`config.mk`:
```
export PLATFORM = asap7
export DESIGN_NAME = mdio_master_flat
export DESIGN_NICKNAME = d
export VERILOG_FILES = /design/src/rtl/mdio_pkg.sv /design/src/rtl/mdio_if.sv /design/src/rtl/mdio_clk_gen.sv /design/src/rtl/mdio_master.sv /design/src/flat_wrapper.sv
export SDC_FILE = /design/constraint.sdc
export NUM_CORES = 1
export LEC_CHECK = 0
export ABC_AREA = 1
export BUFFER_PORTS_ARGS = -buffer_cell BUFx2_ASAP7_75t_R
export CAP_MARGIN = 30
export CORE_MARGIN = 3
export CORE_UTILIZATION = 35
export CORNER = TC
export DETAILED_ROUTE_END_ITERATION = 7
export PLACE_DENSITY_LB_ADDON = 0.15
export RECOVER_POWER = 25
export SYNTH_ARGS = -nofsm -noshare
export SYNTH_HDL_FRONTEND = slang
export SYNTH_SLANG_ARGS = --single-unit
export TNS_END_PERCENT = 20
```
`constraint.sdc`:
```
# times in ps, capacitances in fF
create_clock -name clk -period 800 [get_ports clk]
set_input_delay 80 -clock clk [delete_from_list [all_inputs] [get_ports clk]]
set_output_delay 80 -clock clk [all_outputs]
set_load 1 [all_outputs]
```
`src/rtl/mdio_pkg.sv`:
```
// mdio_pkg: shared MDIO frame constants and FSM state type; MDIO_PREAMBLE_EN selects the 64-bit frame with preamble
package mdio_pkg;
    localparam logic [1:0] ST_CODE   = 2'b01;
    localparam logic [1:0] OP_RD     = 2'b10;
    localparam logic [1:0] OP_WR     = 2'b01;
    localparam logic [1:0] TA_WR     = 2'b10;
    localparam logic [5:0] PRE_LAST  = 6'd31;
    localparam logic [5:0] HDR_LAST  = 6'd13;
    localparam logic [5:0] TA_LAST   = 6'd1;
    localparam logic [5:0] DATA_LAST = 6'd15;
`ifdef MDIO_PREAMBLE_EN
    localparam int NBITS = 64;
`else
    localparam int NBITS = 32;
`endif
    typedef enum logic [2:0] {S_IDLE, S_PRE, S_HDR, S_TA, S_DATA} state_t;
endpackage

```
`src/rtl/mdio_if.sv`:
```
// mdio_if: register-side request/response bus of the MDIO master
interface mdio_if;
    logic        mdio_valid;
    logic        mdio_write;
    logic        mdio_ready;
    logic [4:0]  mdio_addr;
    logic [15:0] mdio_wdata;
    logic [15:0] mdio_rdata;
    modport master(output mdio_valid, mdio_write, mdio_addr, mdio_wdata, input mdio_ready, mdio_rdata);
    modport slave(input mdio_valid, mdio_write, mdio_addr, mdio_wdata, output mdio_ready, mdio_rdata);
endinterface

```
`src/rtl/mdio_clk_gen.sv`:
```
// mdio_clk_gen: MDC generator with pre-edge rise/fall strobes, held low while disabled
module mdio_clk_gen #(
    parameter int CLK_DIV = 50
) (
    input  logic clk,
    input  logic rst,
    input  logic en,
    output logic mdc,
    output logic rise,
    output logic fall
);
    logic [7:0] cnt;
    logic       wrap;
    assign wrap = en && cnt == 8'(CLK_DIV - 1);
    assign rise = wrap && !mdc;
    assign fall = wrap && mdc;
    // half-period counter; MDC toggles each time it wraps
    always_ff @(posedge clk) begin
        if (rst || !en) begin
            cnt <= 8'd0;
            mdc <= 1'b0;
        end else if (wrap) begin
            cnt <= 8'd0;
            mdc <= ~mdc;
        end else begin
            cnt <= cnt + 8'd1;
        end
    end
endmodule

```
`src/rtl/mdio_master.sv`:
```
// mdio_master: Clause-22 MDIO master; MDIO_PREAMBLE_EN adds the 32-bit all-ones preamble
module mdio_master
    import mdio_pkg::*;
#(
    parameter logic [4:0] PHY_ADDR = 5'd0,
    parameter int         CLK_DIV  = 50
) (
    input  logic clk,
    input  logic rst,
    mdio_if.slave bus,
    output logic mdio_phy_c,
    output logic mdio_phy_o,
    output logic mdio_phy_t,
    input  logic mdio_phy_i
);
    state_t      state, state_n;
    logic [5:0]  bit_cnt, cnt_n;
    logic [31:0] sr, sr_n, frame;
    logic [15:0] rd_sr, rd_n, rdata, rdata_n;
    logic        wr, wr_n, o_n, t_n, accept, last, rise, fall;

    mdio_clk_gen #(.CLK_DIV(CLK_DIV)) u_clk_gen (
        .clk(clk),
        .rst(rst),
        .en(state != S_IDLE),
        .mdc(mdio_phy_c),
        .rise(rise),
        .fall(fall)
    );

    assign bus.mdio_ready = state == S_IDLE;
    assign bus.mdio_rdata = rdata;
    assign accept = state == S_IDLE && bus.mdio_valid;
    assign frame  = {ST_CODE, bus.mdio_write ? OP_WR : OP_RD, PHY_ADDR, bus.mdio_addr, TA_WR,
                     bus.mdio_write ? bus.mdio_wdata : 16'h0000};
    assign last   = bit_cnt == (state == S_PRE ? PRE_LAST : state == S_HDR ? HDR_LAST :
                                state == S_TA ? TA_LAST : DATA_LAST);

    // next-state: bit boundaries happen on MDC fall, read samples on MDC rise
    always_comb begin
        state_n = state;
        cnt_n   = bit_cnt;
        sr_n    = sr;
        wr_n    = wr;
        rd_n    = rd_sr;
        o_n     = mdio_phy_o;
        t_n     = mdio_phy_t;
        rdata_n = rdata;
        if (accept) begin
            wr_n  = bus.mdio_write;
            sr_n  = frame;
            cnt_n = 6'd0;
            t_n   = 1'b0;
`ifdef MDIO_PREAMBLE_EN
            state_n = S_PRE;
            o_n     = 1'b1;
`else
            state_n = S_HDR;
            o_n     = frame[31];
`endif
        end
        if (rise && state == S_DATA)
            rd_n = {rd_sr[14:0], mdio_phy_i};
        if (fall) begin
            cnt_n = last ? 6'd0 : bit_cnt + 6'd1;
            sr_n  = state == S_PRE ? sr : {sr[30:0], 1'b0};
            o_n   = state == S_PRE ? (last ? sr[31] : 1'b1) : sr[30];
            if (last) begin
                state_n = state == S_PRE ? S_HDR : state == S_HDR ? S_TA : state == S_TA ? S_DATA : S_IDLE;
                if (state == S_HDR)
                    t_n = !wr;
                if (state == S_DATA) begin
                    o_n     = 1'b1;
                    t_n     = 1'b1;
                    rdata_n = wr ? rdata : rd_sr;
                end
            end
        end
    end

    // state and datapath registers; reset aborts any frame in flight
    always_ff @(posedge clk) begin
        if (rst) begin
            state      <= S_IDLE;
            bit_cnt    <= 6'd0;
            sr         <= 32'h0;
            wr         <= 1'b0;
            rd_sr      <= 16'h0;
            mdio_phy_o <= 1'b1;
            mdio_phy_t <= 1'b1;
            rdata      <= 16'h0;
        end else begin
            state      <= state_n;
            bit_cnt    <= cnt_n;
            sr         <= sr_n;
            wr         <= wr_n;
            rd_sr      <= rd_n;
            mdio_phy_o <= o_n;
            mdio_phy_t <= t_n;
            rdata      <= rdata_n;
        end
    end
endmodule

```
`src/flat_wrapper.sv`:
```
// flat-port wrapper written by rule: the top's interface ports become plain ports
module mdio_master_flat import mdio_pkg::*;
#(
    parameter logic [4:0] PHY_ADDR = 5'd0,
    parameter int         CLK_DIV  = 50
)
  (clk, rst, mdio_phy_c, mdio_phy_o, mdio_phy_t, mdio_phy_i, bus_mdio_valid, bus_mdio_write, bus_mdio_addr, bus_mdio_wdata, bus_mdio_ready, bus_mdio_rdata);
  mdio_if bus_i ();
  input  logic clk;
  input  logic rst;
  output logic mdio_phy_c;
  output logic mdio_phy_o;
  output logic mdio_phy_t;
  input  logic mdio_phy_i;
  input wire logic [$bits(bus_i.mdio_valid)-1:0] bus_mdio_valid;
  input wire logic [$bits(bus_i.mdio_write)-1:0] bus_mdio_write;
  input wire logic [$bits(bus_i.mdio_addr)-1:0] bus_mdio_addr;
  input wire logic [$bits(bus_i.mdio_wdata)-1:0] bus_mdio_wdata;
  output wire logic [$bits(bus_i.mdio_ready)-1:0] bus_mdio_ready;
  output wire logic [$bits(bus_i.mdio_rdata)-1:0] bus_mdio_rdata;
  assign bus_i.mdio_valid = bus_mdio_valid;
  assign bus_i.mdio_write = bus_mdio_write;
  assign bus_i.mdio_addr = bus_mdio_addr;
  assign bus_i.mdio_wdata = bus_mdio_wdata;
  assign bus_mdio_ready = bus_i.mdio_ready;
  assign bus_mdio_rdata = bus_i.mdio_rdata;
  mdio_master #(.PHY_ADDR(PHY_ADDR), .CLK_DIV(CLK_DIV)) u_core (.clk(clk), .rst(rst), .bus(bus_i), .mdio_phy_c(mdio_phy_c), .mdio_phy_o(mdio_phy_o), .mdio_phy_t(mdio_phy_t), .mdio_phy_i(mdio_phy_i));
endmodule
```
==> results of run 1 <==
==> logic make-up after synthesis <==
group	Yosys count	synth area share [%]
AO/OA/AOI/OAI	181	31.67
XOR/XNOR	2	0.4852
buffers and inverters	123	9.859
flip-flops	85	37.49
AND/OR/NAND/NOR	127	20.49
==> metal layers <==
| layer | wire [microns] | vias up |
|---|---|---|
| M5 | 54 | 2 |
| M7 | 0 | - |
| M6 | 0 | 0 |
| M2 | 523 | 2130 |
| M4 | 85 | 32 |
| M1 | - | 1743 |
| M3 | 535 | 112 |
==> worst min path at each step <==
stage | to | slack, ps | startpoint | cells after the start
6_report | u_core.sr[13]$_SDFFE_PP0P_ | 32 | bus_mdio_wdata[13] | 3
5_1_grt | u_core.sr[14]$_SDFFE_PP0P_ | 27 | bus_mdio_wdata[14] | 3
4_1_cts | u_core.sr[10]$_SDFFE_PP0P_ | 29 | bus_mdio_wdata[10] | 3
3_5_place_dp | u_core.rd_sr[15]$_SDFFE_PP0P_ | 53 | u_core.rd_sr[14]$_SDFFE_PP0P_ | 1
3_3_place_gp | u_core.rd_sr[15]$_SDFFE_PP0P_ | 52 | u_core.rd_sr[14]$_SDFFE_PP0P_ | 1
2_1_floorplan | u_core.sr[17]$_SDFFE_PP0P_ | 51 | u_core.sr[17]$_SDFFE_PP0P_ | 1
==> sequential cells by signal, indices dropped and copies added (netlist names) <==
signal                 flops
u_core.sr                 32
u_core.bus.mdio_rdata     16
u_core.rd_sr              16
u_core.u_clk_gen.cnt       8
u_core.bit_cnt             6
u_core.state               3
u_core.mdio_phy_o          1
u_core.mdio_phy_t          1
u_core.u_clk_gen.mdc       1
u_core.wr                  1
==> cells in the mapped netlist, drive strengths merged <==
cell type	instances	area, sq um
AND2	12	1.050
AND3	25	2.187
AO21	9	0.7873
AO22	1	0.1312
AOI21	69	8.048
AOI22	15	2.187
BUF	32	2.493
DFFHQN	85	24.79
INV	91	4.024
NAND2	24	2.158
NAND3	22	3.791
NOR2	34	3.266
NOR3	3	0.4811
OA21	25	2.552
OAI21	62	7.232
OR3	7	0.6124
XOR2	2	0.3208
==> critical path, stage by stage (launching register included) <==
cell and delay [ps]:
DFFHQNx1 80, NAND2x1 46, NOR2x2 24, INVx1 28, NAND3x1 25, NOR2x2 69, NOR2x2 45, NOR2x2 81
BUFx3 75, OAI21x1 21, AOI21x1 16
==> final cells by class <==
type / count / area (sq um)
multi-input cells: 310 / 34.61
repair buffers: 49 / 3.630
flip-flops and latches: 85 / 24.79
inverters: 91 / 4.024
clock inverters: 1 / 0.07290
well taps: 100 / 2.916
clock buffers: 15 / 1.983
fillers: 943 / 113.1
==> power groups by stage <==
stage | Sequential [mW] | Combinational, mW | Clock, mW
global placement | 0.138 | 0.0262 | 0
finish | 0.132 | 0.0260 | 0.0889
floorplan | 0.136 | 0.0240 | 0
global route | 0.132 | 0.0277 | 0.0954
detailed placement | 0.138 | 0.0265 | 0
CTS | 0.132 | 0.0265 | 0.0915
==> stage by stage <==
step	worst slack (ps)	cell area [sq um]	total power, mW	hold WS (ps)	cells
3_5_place_dp	288.8	70.17	0.1641	52.87	635
3_3_place_gp	292.1	70.17	0.1639	52.22	635
2_1_floorplan	473.4	66.11	0.1599	51.07	518
5_1_grt	230.4	72.03	0.2554	26.95	651
6_report	259.7	72.03	0.2472	31.64	651
4_1_cts	287.7	72.23	0.2504	29.45	651
==> impl_metrics.csv, run 1 <==
group,metric,value,unit
clocking,h-tree-depth,3,
clocking,cts_resized,0,
global_routing,m4_usage,1.869,%
detailed_routing,wl,1.198,mm
power,combPwrFrac,10.5,%
global_routing,grt_pass1_wl,1.923,mm
power,clkPwrFrac,36.0,%
cells_and_area,utilization,38.90,%
timing,drv_slew,0,
synth,synth-seq-cells,85,
detailed_routing,first_pass_iters,4,
placed_design,portBuffers,45,
cells_and_area,final_cell_mix,"INVx1 (88), DFFHQNx1 (85), AOI21x1 (69)",
clocking,clk_pin_slew_worst_paths,27,ps
worst_setup_path,rrSetupSlack,260,ps
synth,syn_area,66.11,sq um
timing,post-route-period-util,67.54,%
worst_setup_path,worst_r2r_endpoint,"u_core.sr[12]$_SDFFE_PP0P_",
worst_setup_path,crit_end,"u_core.sr[12]$_SDFFE_PP0P_",
worst_setup_path,crit_required,852,ps
clocking,cts_buffer_depth,2,
clocking,clock-sinks,85,
run,drv_cap,0,
clocking,cts-buffers-inserted,9,
synth,avgSynthCellArea,0.1276,sq um
worst_setup_path,crit_path_start,"u_core.state[2]$_SDFF_PP0_",
detailed_routing,vias,4019,
detailed_routing,drt-initial-drc-count,54,
power,pwr-share-seq,53.5,%
global_routing,grt.busiest_layer,"M2",
global_routing,grt_max_degree,36,
clocking,cts_tree,"done",
timing,skew,4.244,ps
global_routing,grt_pass1_vias,3840,
power,internal_power,184.5,uW
floorplanning,fp.dieW,19.74,microns
worst_setup_path,endpoint_kind,"register",
worst_setup_path,cp.arrival,592,ps
detailed_routing,postRouteAntennaNets,0,
power,p_leak,59.87,nW
power,power.switching,62.61,uW
placed_design,gp_congestion,0.5156,
detailed_routing,wl_per_cell,1.840,microns
timing,max_freq,1.851,GHz
floorplanning,die_y,19.74,microns
worst_setup_path,start_kind,"register",
timing,tightest_slew,240.4,ps
floorplanning,rows,50,
cells_and_area,diodes,0,
worst_setup_path,critPathMaxFanout,28,
detailed_routing,drc,0,
synth,synth_seq_area_share,37.49,%
status,status,"completed",
worst_hold_path,min_path_type,"primary input to register",
cells_and_area,area_growth_syn_to_layout,8.954,%
cells_and_area,drive_gt1_share,20.51,%
worst_setup_path,worstRegToRegCells,10,
synth,syn_inst,518,
synth,ys_types,23,
floorplanning,start_util,35.70,%
clocking,clock_latency,66,ps
timing,fin_crit,540.3,ps
global_routing,track_usage,3.833,%
timing,max_slew_margin,24.86,%
synth,synth_warnings,1,
cells_and_area,nNetsFinal,572,
global_routing,use_m2,8.418,%
floorplanning,die_area,389.8,sq um
cells_and_area,final_common_cell,"INVx1",
timing,finalHoldViolCount,0,
power,pwr_density_cell,3432,mW/mm^2
worst_setup_path,reg2reg_from,"u_core.state[2]$_SDFF_PP0_",
timing,setup_tns,0,ps
global_routing,grt_overflow_total,0,
power,switching_share,25.33,%
global_routing,grtUsagem3,6.956,%
detailed_routing,vias_per_cell,6.174,
floorplanning,core_area,185.2,sq um
floorplanning,pin_count,46,
clocking,postCtsSetupRepairBufs,0,
clocking,postCtsHoldBufs,0,
clocking,cts.root.buffer_cell,"BUFx4",
worst_setup_path,crit_type,"register to register",
timing,finalSetupViolCount,0,
power,vdd.ir_drop.worst,1241,uV
synth,synthesis.nets,544,
timing,rsz0062_at_grt,"no",
placed_design,dp_hpwl,888.5,microns
No activity file was read; power rests on OpenSTA's default activity.
==> run 2: changes to the inputs <==
clock period = 560 ps   (was 800 ps; I/O delays follow)
==> run 2 against run 1 <==
Net effect: worst setup slack worse by 150 ps; largest cell class unchanged; critical path depth is the same; die area stayed put; critical path type unchanged.
==> impl_metrics.csv, run 2 (synthesized netlist as in run 1, its figures left out) <==
group,metric,value,unit
timing,tightest_slew,205.4,ps
cells_and_area,largest_reg_flops,32,
placed_design,gp_congestion,0.5273,
worst_setup_path,worstRegToRegCells,10,
detailed_routing,drt-initial-drc-count,29,
detailed_routing,postRouteAntennaNets,0,
cells_and_area,utilization,38.87,%
timing,worst_hold_slack,8.130,ps
timing,finalSetupViolCount,0,
cells_and_area,nNetsFinal,576,
detailed_routing,wl_m4,78,microns
clocking,postCtsHoldBufs,0,
clocking,cts-buffers-inserted,9,
cells_and_area,final_cell_mix,"INVx1 (88), DFFHQNx1 (85), AOI21x1 (69)",
global_routing,grt_max_degree,33,
floorplanning,rows,50,
detailed_routing,wl,1.220,mm
global_routing,track_usage,3.932,%
power,vdd.ir_drop.worst,1171,uV
worst_setup_path,endpoint_kind,"register",
clocking,cts_resized,0,
clocking,clock-sinks,85,
global_routing,grt_pass1_vias,3955,
detailed_routing,highest_layer,"M5",
power,pwr_density_cell,4573,mW/mm^2
worst_setup_path,reg2reg_from,"u_core.state[2]$_SDFF_PP0_",
detailed_routing,drc,0,
cells_and_area,largest-register,"u_core.sr",
worst_setup_path,crit_path_start,"u_core.state[2]$_SDFF_PP0_",
detailed_routing,wl_per_cell,1.865,microns
cells_and_area,area_growth_syn_to_layout,8.888,%
clocking,cts.root.buffer_cell,"BUFx4",
floorplanning,die_area,389.8,sq um
clocking,clk_pin_slew_worst_paths,26,ps
clocking,postCtsSetupRepairBufs,0,
timing,drv_slew,0,
floorplanning,start_util,35.70,%
clocking,clock_latency,65,ps
worst_setup_path,crit_end,"u_core.bus.mdio_rdata[9]$_SDFFE_PP0P_",
worst_hold_path,min_path_type,"primary input to register",
timing,post-route-period-util,80.66,%
detailed_routing,route.m3.wl,569,microns
cells_and_area,final_common_cell,"INVx1",
clocking,h-tree-depth,3,
placed_design,dp_hpwl,909.6,microns
cells_and_area,diodes,0,
timing,max_freq,2.214,GHz
global_routing,grt_overflow_total,0,
detailed_routing,vias_per_cell,6.300,
clocking,cts_buffer_depth,2,
cells_and_area,drive_gt1_share,21.12,%
floorplanning,die_y,19.74,microns
run,drv_cap,0,
clocking,cts_tree,"done",
worst_setup_path,crit_type,"register to register",
worst_setup_path,worst_r2r_endpoint,"u_core.bus.mdio_rdata[9]$_SDFFE_PP0P_",
timing,rsz0062_at_grt,"no",
floorplanning,fp.dieW,19.74,microns
floorplanning,core_area,185.2,sq um
timing,setup_tns,0,ps
global_routing,grt_pass1_wl,1.984,mm
worst_setup_path,cp.arrival,503,ps
timing,skew,4.072,ps
floorplanning,pin_count,46,
status,status,"completed",
worst_setup_path,rrSetupSlack,108,ps
placed_design,portBuffers,45,
timing,finalHoldViolCount,0,
detailed_routing,first_pass_iters,4,
worst_setup_path,critPathMaxFanout,24,
timing,max_slew_margin,35.83,%
detailed_routing,vias,4120,
worst_setup_path,start_kind,"register",
worst_setup_path,crit_required,611,ps
detailed_routing,wl_m2,533,microns
power,p_leak,59.67,nW
timing,fin_crit,451.7,ps
==> run 2: cell count changes in the layout (fill, tap and decap cells not counted), sizes merged <==
cell  change
INV       +2
BUF       +1
==> run 2: critical path, cell delays in order, from the launching register on <==
cell and delay, ps:
DFFHQNx1 80, NAND2x1 46, NOR2x2 24, INVx1 32, NAND3x2 20, NOR2x2 17, BUFx3 53, INVx2 46
NOR2x2 64, NAND3x1 21, AOI21x1 15
==> run 2: cell type report <==
class / count / area [sq um]
inverter: 91 / 4.024
sequential: 85 / 24.79
fill: 916 / 113.2
clock buffer: 12 / 1.225
multi-input combinational: 310 / 34.74
clock inverter: 3 / 0.2479
tap: 100 / 2.916
timing repair buffer: 53 / 4.039
==> run 2: metal layers <==
layer  track usage, %  vias to the layer above
M7                  0                        -
M4              1.629                       32
M6                  0                        0
M2              8.828                     2243
M3              7.322                       96
M5              1.392                        0
M1                  -                     1749
==> run 2: how the worst min path moves through the flow <==
stage,from,to,slack (ps),cells past startpoint
5_1_grt,bus_mdio_wdata[14],u_core.sr[14]$_SDFFE_PP0P_,3,3
3_3_place_gp,u_core.rd_sr[9]$_SDFFE_PP0P_,u_core.rd_sr[10]$_SDFFE_PP0P_,52,1
2_1_floorplan,u_core.sr[17]$_SDFFE_PP0P_,u_core.sr[17]$_SDFFE_PP0P_,51,1
4_1_cts,bus_mdio_wdata[11],u_core.sr[11]$_SDFFE_PP0P_,5,3
3_5_place_dp,u_core.rd_sr[9]$_SDFFE_PP0P_,u_core.rd_sr[10]$_SDFFE_PP0P_,53,1
6_report,bus_mdio_wdata[14],u_core.sr[14]$_SDFFE_PP0P_,8,3
==> run 2: stage by stage <==
| step | cell area (sq um) | setup slack (ps) | power, mW | cells |
|---|---|---|---|---|
| 2_1_floorplan | 66.11 | 233.4 | 0.2285 | 518 |
| 3_3_place_gp | 70.58 | 138.5 | 0.2349 | 639 |
| 3_5_place_dp | 70.58 | 134.5 | 0.2352 | 639 |
| 4_1_cts | 72.05 | 131.5 | 0.3327 | 654 |
| 5_1_grt | 71.98 | 89.38 | 0.3396 | 654 |
| 6_report | 71.98 | 108.3 | 0.3291 | 654 |
==> run 2: report_power, final <==
group	switching, mW	leakage (nW)	total [mW]	internal [mW]
Sequential	0.00254	18.8	0.187	0.185
Combinational	0.0266	39.2	0.0397	0.0130
Clock	0.0624	1.70	0.102	0.0398
==> run 3: changes to the inputs <==
ABC_AREA = 0   (was 1)
clock period = 460 ps   (was 560 ps; I/O delays follow)
==> run 3 against run 2 <==
Net effect: die area shrank 1.1%; clock skew up 0.38 ps; clock power increased by 92%; critical path depth decreased by 4; worst setup slack worse by 19 ps; register-to-register slack worse by 19 ps; via count grew 13%.
==> impl_metrics.csv, run 3 <==
group,metric,value,unit
status,status,"completed",
cells_and_area,area_growth_syn_to_layout,9.253,%
cells_and_area,nNetsFinal,547,
power,vdd.ir_drop.worst,2208,uV
timing,setup_tns,0,ps
clocking,postCtsHoldBufs,0,
global_routing,grt_pass1_vias,4240,
floorplanning,pin_count,46,
timing,finalHoldViolCount,0,
worst_hold_path,min_path_type,"primary input to register",
synth,avgSynthCellArea,0.1304,sq um
clocking,h-tree-depth,3,
worst_setup_path,path_cells,"NAND3x2, INVx1, OR4x1, BUFx3, OA21x2, AOI211x1",
placed_design,gp_congestion,0.5369,
global_routing,grt_max_degree,39,
detailed_routing,drt-initial-drc-count,120,
synth,synth.most_common_cell,"DFFHQNx1",
synth,ys_top_cells_by_count,"DFFHQNx1 (85), INVx1 (56), OA21x2 (51), NAND2x1 (47), OA211x2 (37)",
synth,synth-seq-cells,85,
timing,worst_slack,89.07,ps
timing,worst_hold_slack,9.198,ps
clocking,cts-buffers-inserted,9,
power,p_leak,60.99,nW
worst_setup_path,crit_type,"register to register",
placed_design,dp_slack,92.68,ps
synth,synth_top_cell_by_area,"DFFHQNx1",
timing,skew,4.453,ps
detailed_routing,wl,1.401,mm
timing,tightest_slew,159.7,ps
synth,yosysTopAreaCellShare,38.09,%
placed_design,dp_hpwl,936.1,microns
floorplanning,rows,49,
power,pwr_density_cell,6616,mW/mm^2
clocking,clock_latency,66,ps
run,drv_cap,0,
detailed_routing,vias,4663,
timing,drv_slew,0,
synth,async_flop_share,0,%
cells_and_area,largest_reg_flops,32,
worst_setup_path,cpPeakStageDelay,93,ps
synth,synth_area_leaders,"DFFHQNx1 (38%), OA21x2 (8.0%), OA211x2 (6.6%), NAND2x1 (6.3%), AOI211x1 (5.9%)",
worst_hold_path,min_from,"mdio_phy_i",
timing,max_freq,2.696,GHz
global_routing,grt_pass1_wl,2.163,mm
clocking,cts_resized,0,
clocking,cts_buffer_depth,2,
synth,synth_warnings,1,
synth,synthFlopType,"DFFHQNx1",
floorplanning,die_y,19.64,microns
synth,syn_inst,499,
floorplanning,core_area,180.0,sq um
global_routing,track_usage,4.324,%
floorplanning,fp.dieW,19.64,microns
worst_setup_path,crit_required,511,ps
detailed_routing,drc,0,
timing,fin_crit,370.9,ps
worst_setup_path,cp.arrival,422,ps
clocking,cts_tree,"done",
worst_setup_path,endpoint_kind,"register",
clocking,clock-sinks,85,
detailed_routing,postRouteAntennaNets,0,
clocking,postCtsSetupRepairBufs,0,
detailed_routing,vias_per_cell,7.473,
global_routing,grt_overflow_total,0,
cells_and_area,drive_gt1_share,34.03,%
synth,syn_area,65.07,sq um
placed_design,portBuffers,45,
cells_and_area,final_cells,624,
worst_setup_path,cpMaxStageDelayCell,"DFFHQNx1",
floorplanning,die_area,385.5,sq um
clocking,cts.root.buffer_cell,"BUFx4",
detailed_routing,wl_per_cell,2.245,microns
cells_and_area,utilization,39.49,%
floorplanning,start_util,36.14,%
timing,max_slew_margin,50.08,%
worst_setup_path,critPathMaxFanout,20,
synth,ys_types,31,
cells_and_area,largest-register,"u_core.sr",
detailed_routing,first_pass_iters,4,
worst_setup_path,reg2reg_from,"u_core.state[0]$_SDFF_PP0_",
clocking,clk_pin_slew_worst_paths,27,ps
worst_setup_path,crit_path_start,"u_core.state[0]$_SDFF_PP0_",
cells_and_area,fill_cells,877,
timing,post-route-period-util,80.64,%
cells_and_area,final_common_cell,"DFFHQNx1",
cells_and_area,final_cell_mix,"DFFHQNx1 (85), INVx1 (57), OA21x2 (51)",
worst_setup_path,start_kind,"register",
synth,synthesis.nets,525,
placed_design,dp.cells,608,
cells_and_area,diodes,0,
synth,synth_seq_area_share,38.09,%
timing,finalSetupViolCount,0,
timing,rsz0062_at_grt,"no",
==> run 3: area by class of cell <==
class | count | area, sq um | share of cell area (%)
Clock buffer | 13 | 2.435 | 3.425
Clock inverter | 3 | 0.2916 | 0.4102
Inverter | 58 | 2.552 | 3.589
Multi-Input combinational cell | 313 | 34.13 | 48.01
Sequential cell | 85 | 24.79 | 34.86
Tap cell | 98 | 2.858 | 4.020
Timing Repair Buffer | 54 | 4.039 | 5.681
==> run 3: through the flow <==
stage / total power, mW / area, sq um
2_1_floorplan: 0.2772 / 65.07
3_3_place_gp: 0.2837 / 68.44
3_5_place_dp: 0.2840 / 68.44
4_1_cts: 0.4736 / 71.17
5_1_grt: 0.4821 / 71.09
6_report: 0.4703 / 71.09
==> run 3: layer usage <==
metal	up-vias	routed length (microns)	track usage, %
M1	1835	-	-
M2	2579	604	10.16
M3	198	635	7.775
M4	51	98	1.308
M5	0	63	1.874
M6	0	0	0
M7	-	0	0
==> run 3: path summary, 6_finish.rpt <==
check | slack, ps | cells past startpoint | to
worst min-delay path | 9 | 2 | u_core.rd_sr[0]$_SDFFE_PP0P_
worst min register to register | 57 | 1 | u_core.sr[17]$_SDFFE_PP0P_
worst max-delay path | 89 | 6 | u_core.sr[14]$_SDFFE_PP0P_
worst max register to register | 89 | 6 | u_core.sr[14]$_SDFFE_PP0P_
==> run 3: logic make-up (layout without fill, tap and decap cells) <==
| logic type | count (synthesis) | after routing | synth area share [%] |
|---|---|---|---|
| buffers and inverters | 101 | 128 | 9.456 |
| flip-flops | 85 | 85 | 38.09 |
| AO/OA/AOI/OAI | 171 | 171 | 31.32 |
| XOR/XNOR | 2 | 2 | 0.4929 |
| AND/OR/NAND/NOR | 140 | 140 | 20.64 |
==> run 3: power by group <==
group | leakage [nW] | total, mW | switching, mW | internal [mW]
logic | 38.3 | 0.0446 | 0.0230 | 0.0215
clock network | 3.89 | 0.196 | 0.0835 | 0.113
registers | 18.8 | 0.229 | 0.00454 | 0.225
==> run 3: worst max-delay path, delay by kind of cell (launching register included) <==
kind | cells | cell delay, ps
compound gates | 2 | 47
buf+inv | 2 | 78
flops | 1 | 93
simple gates | 2 | 127
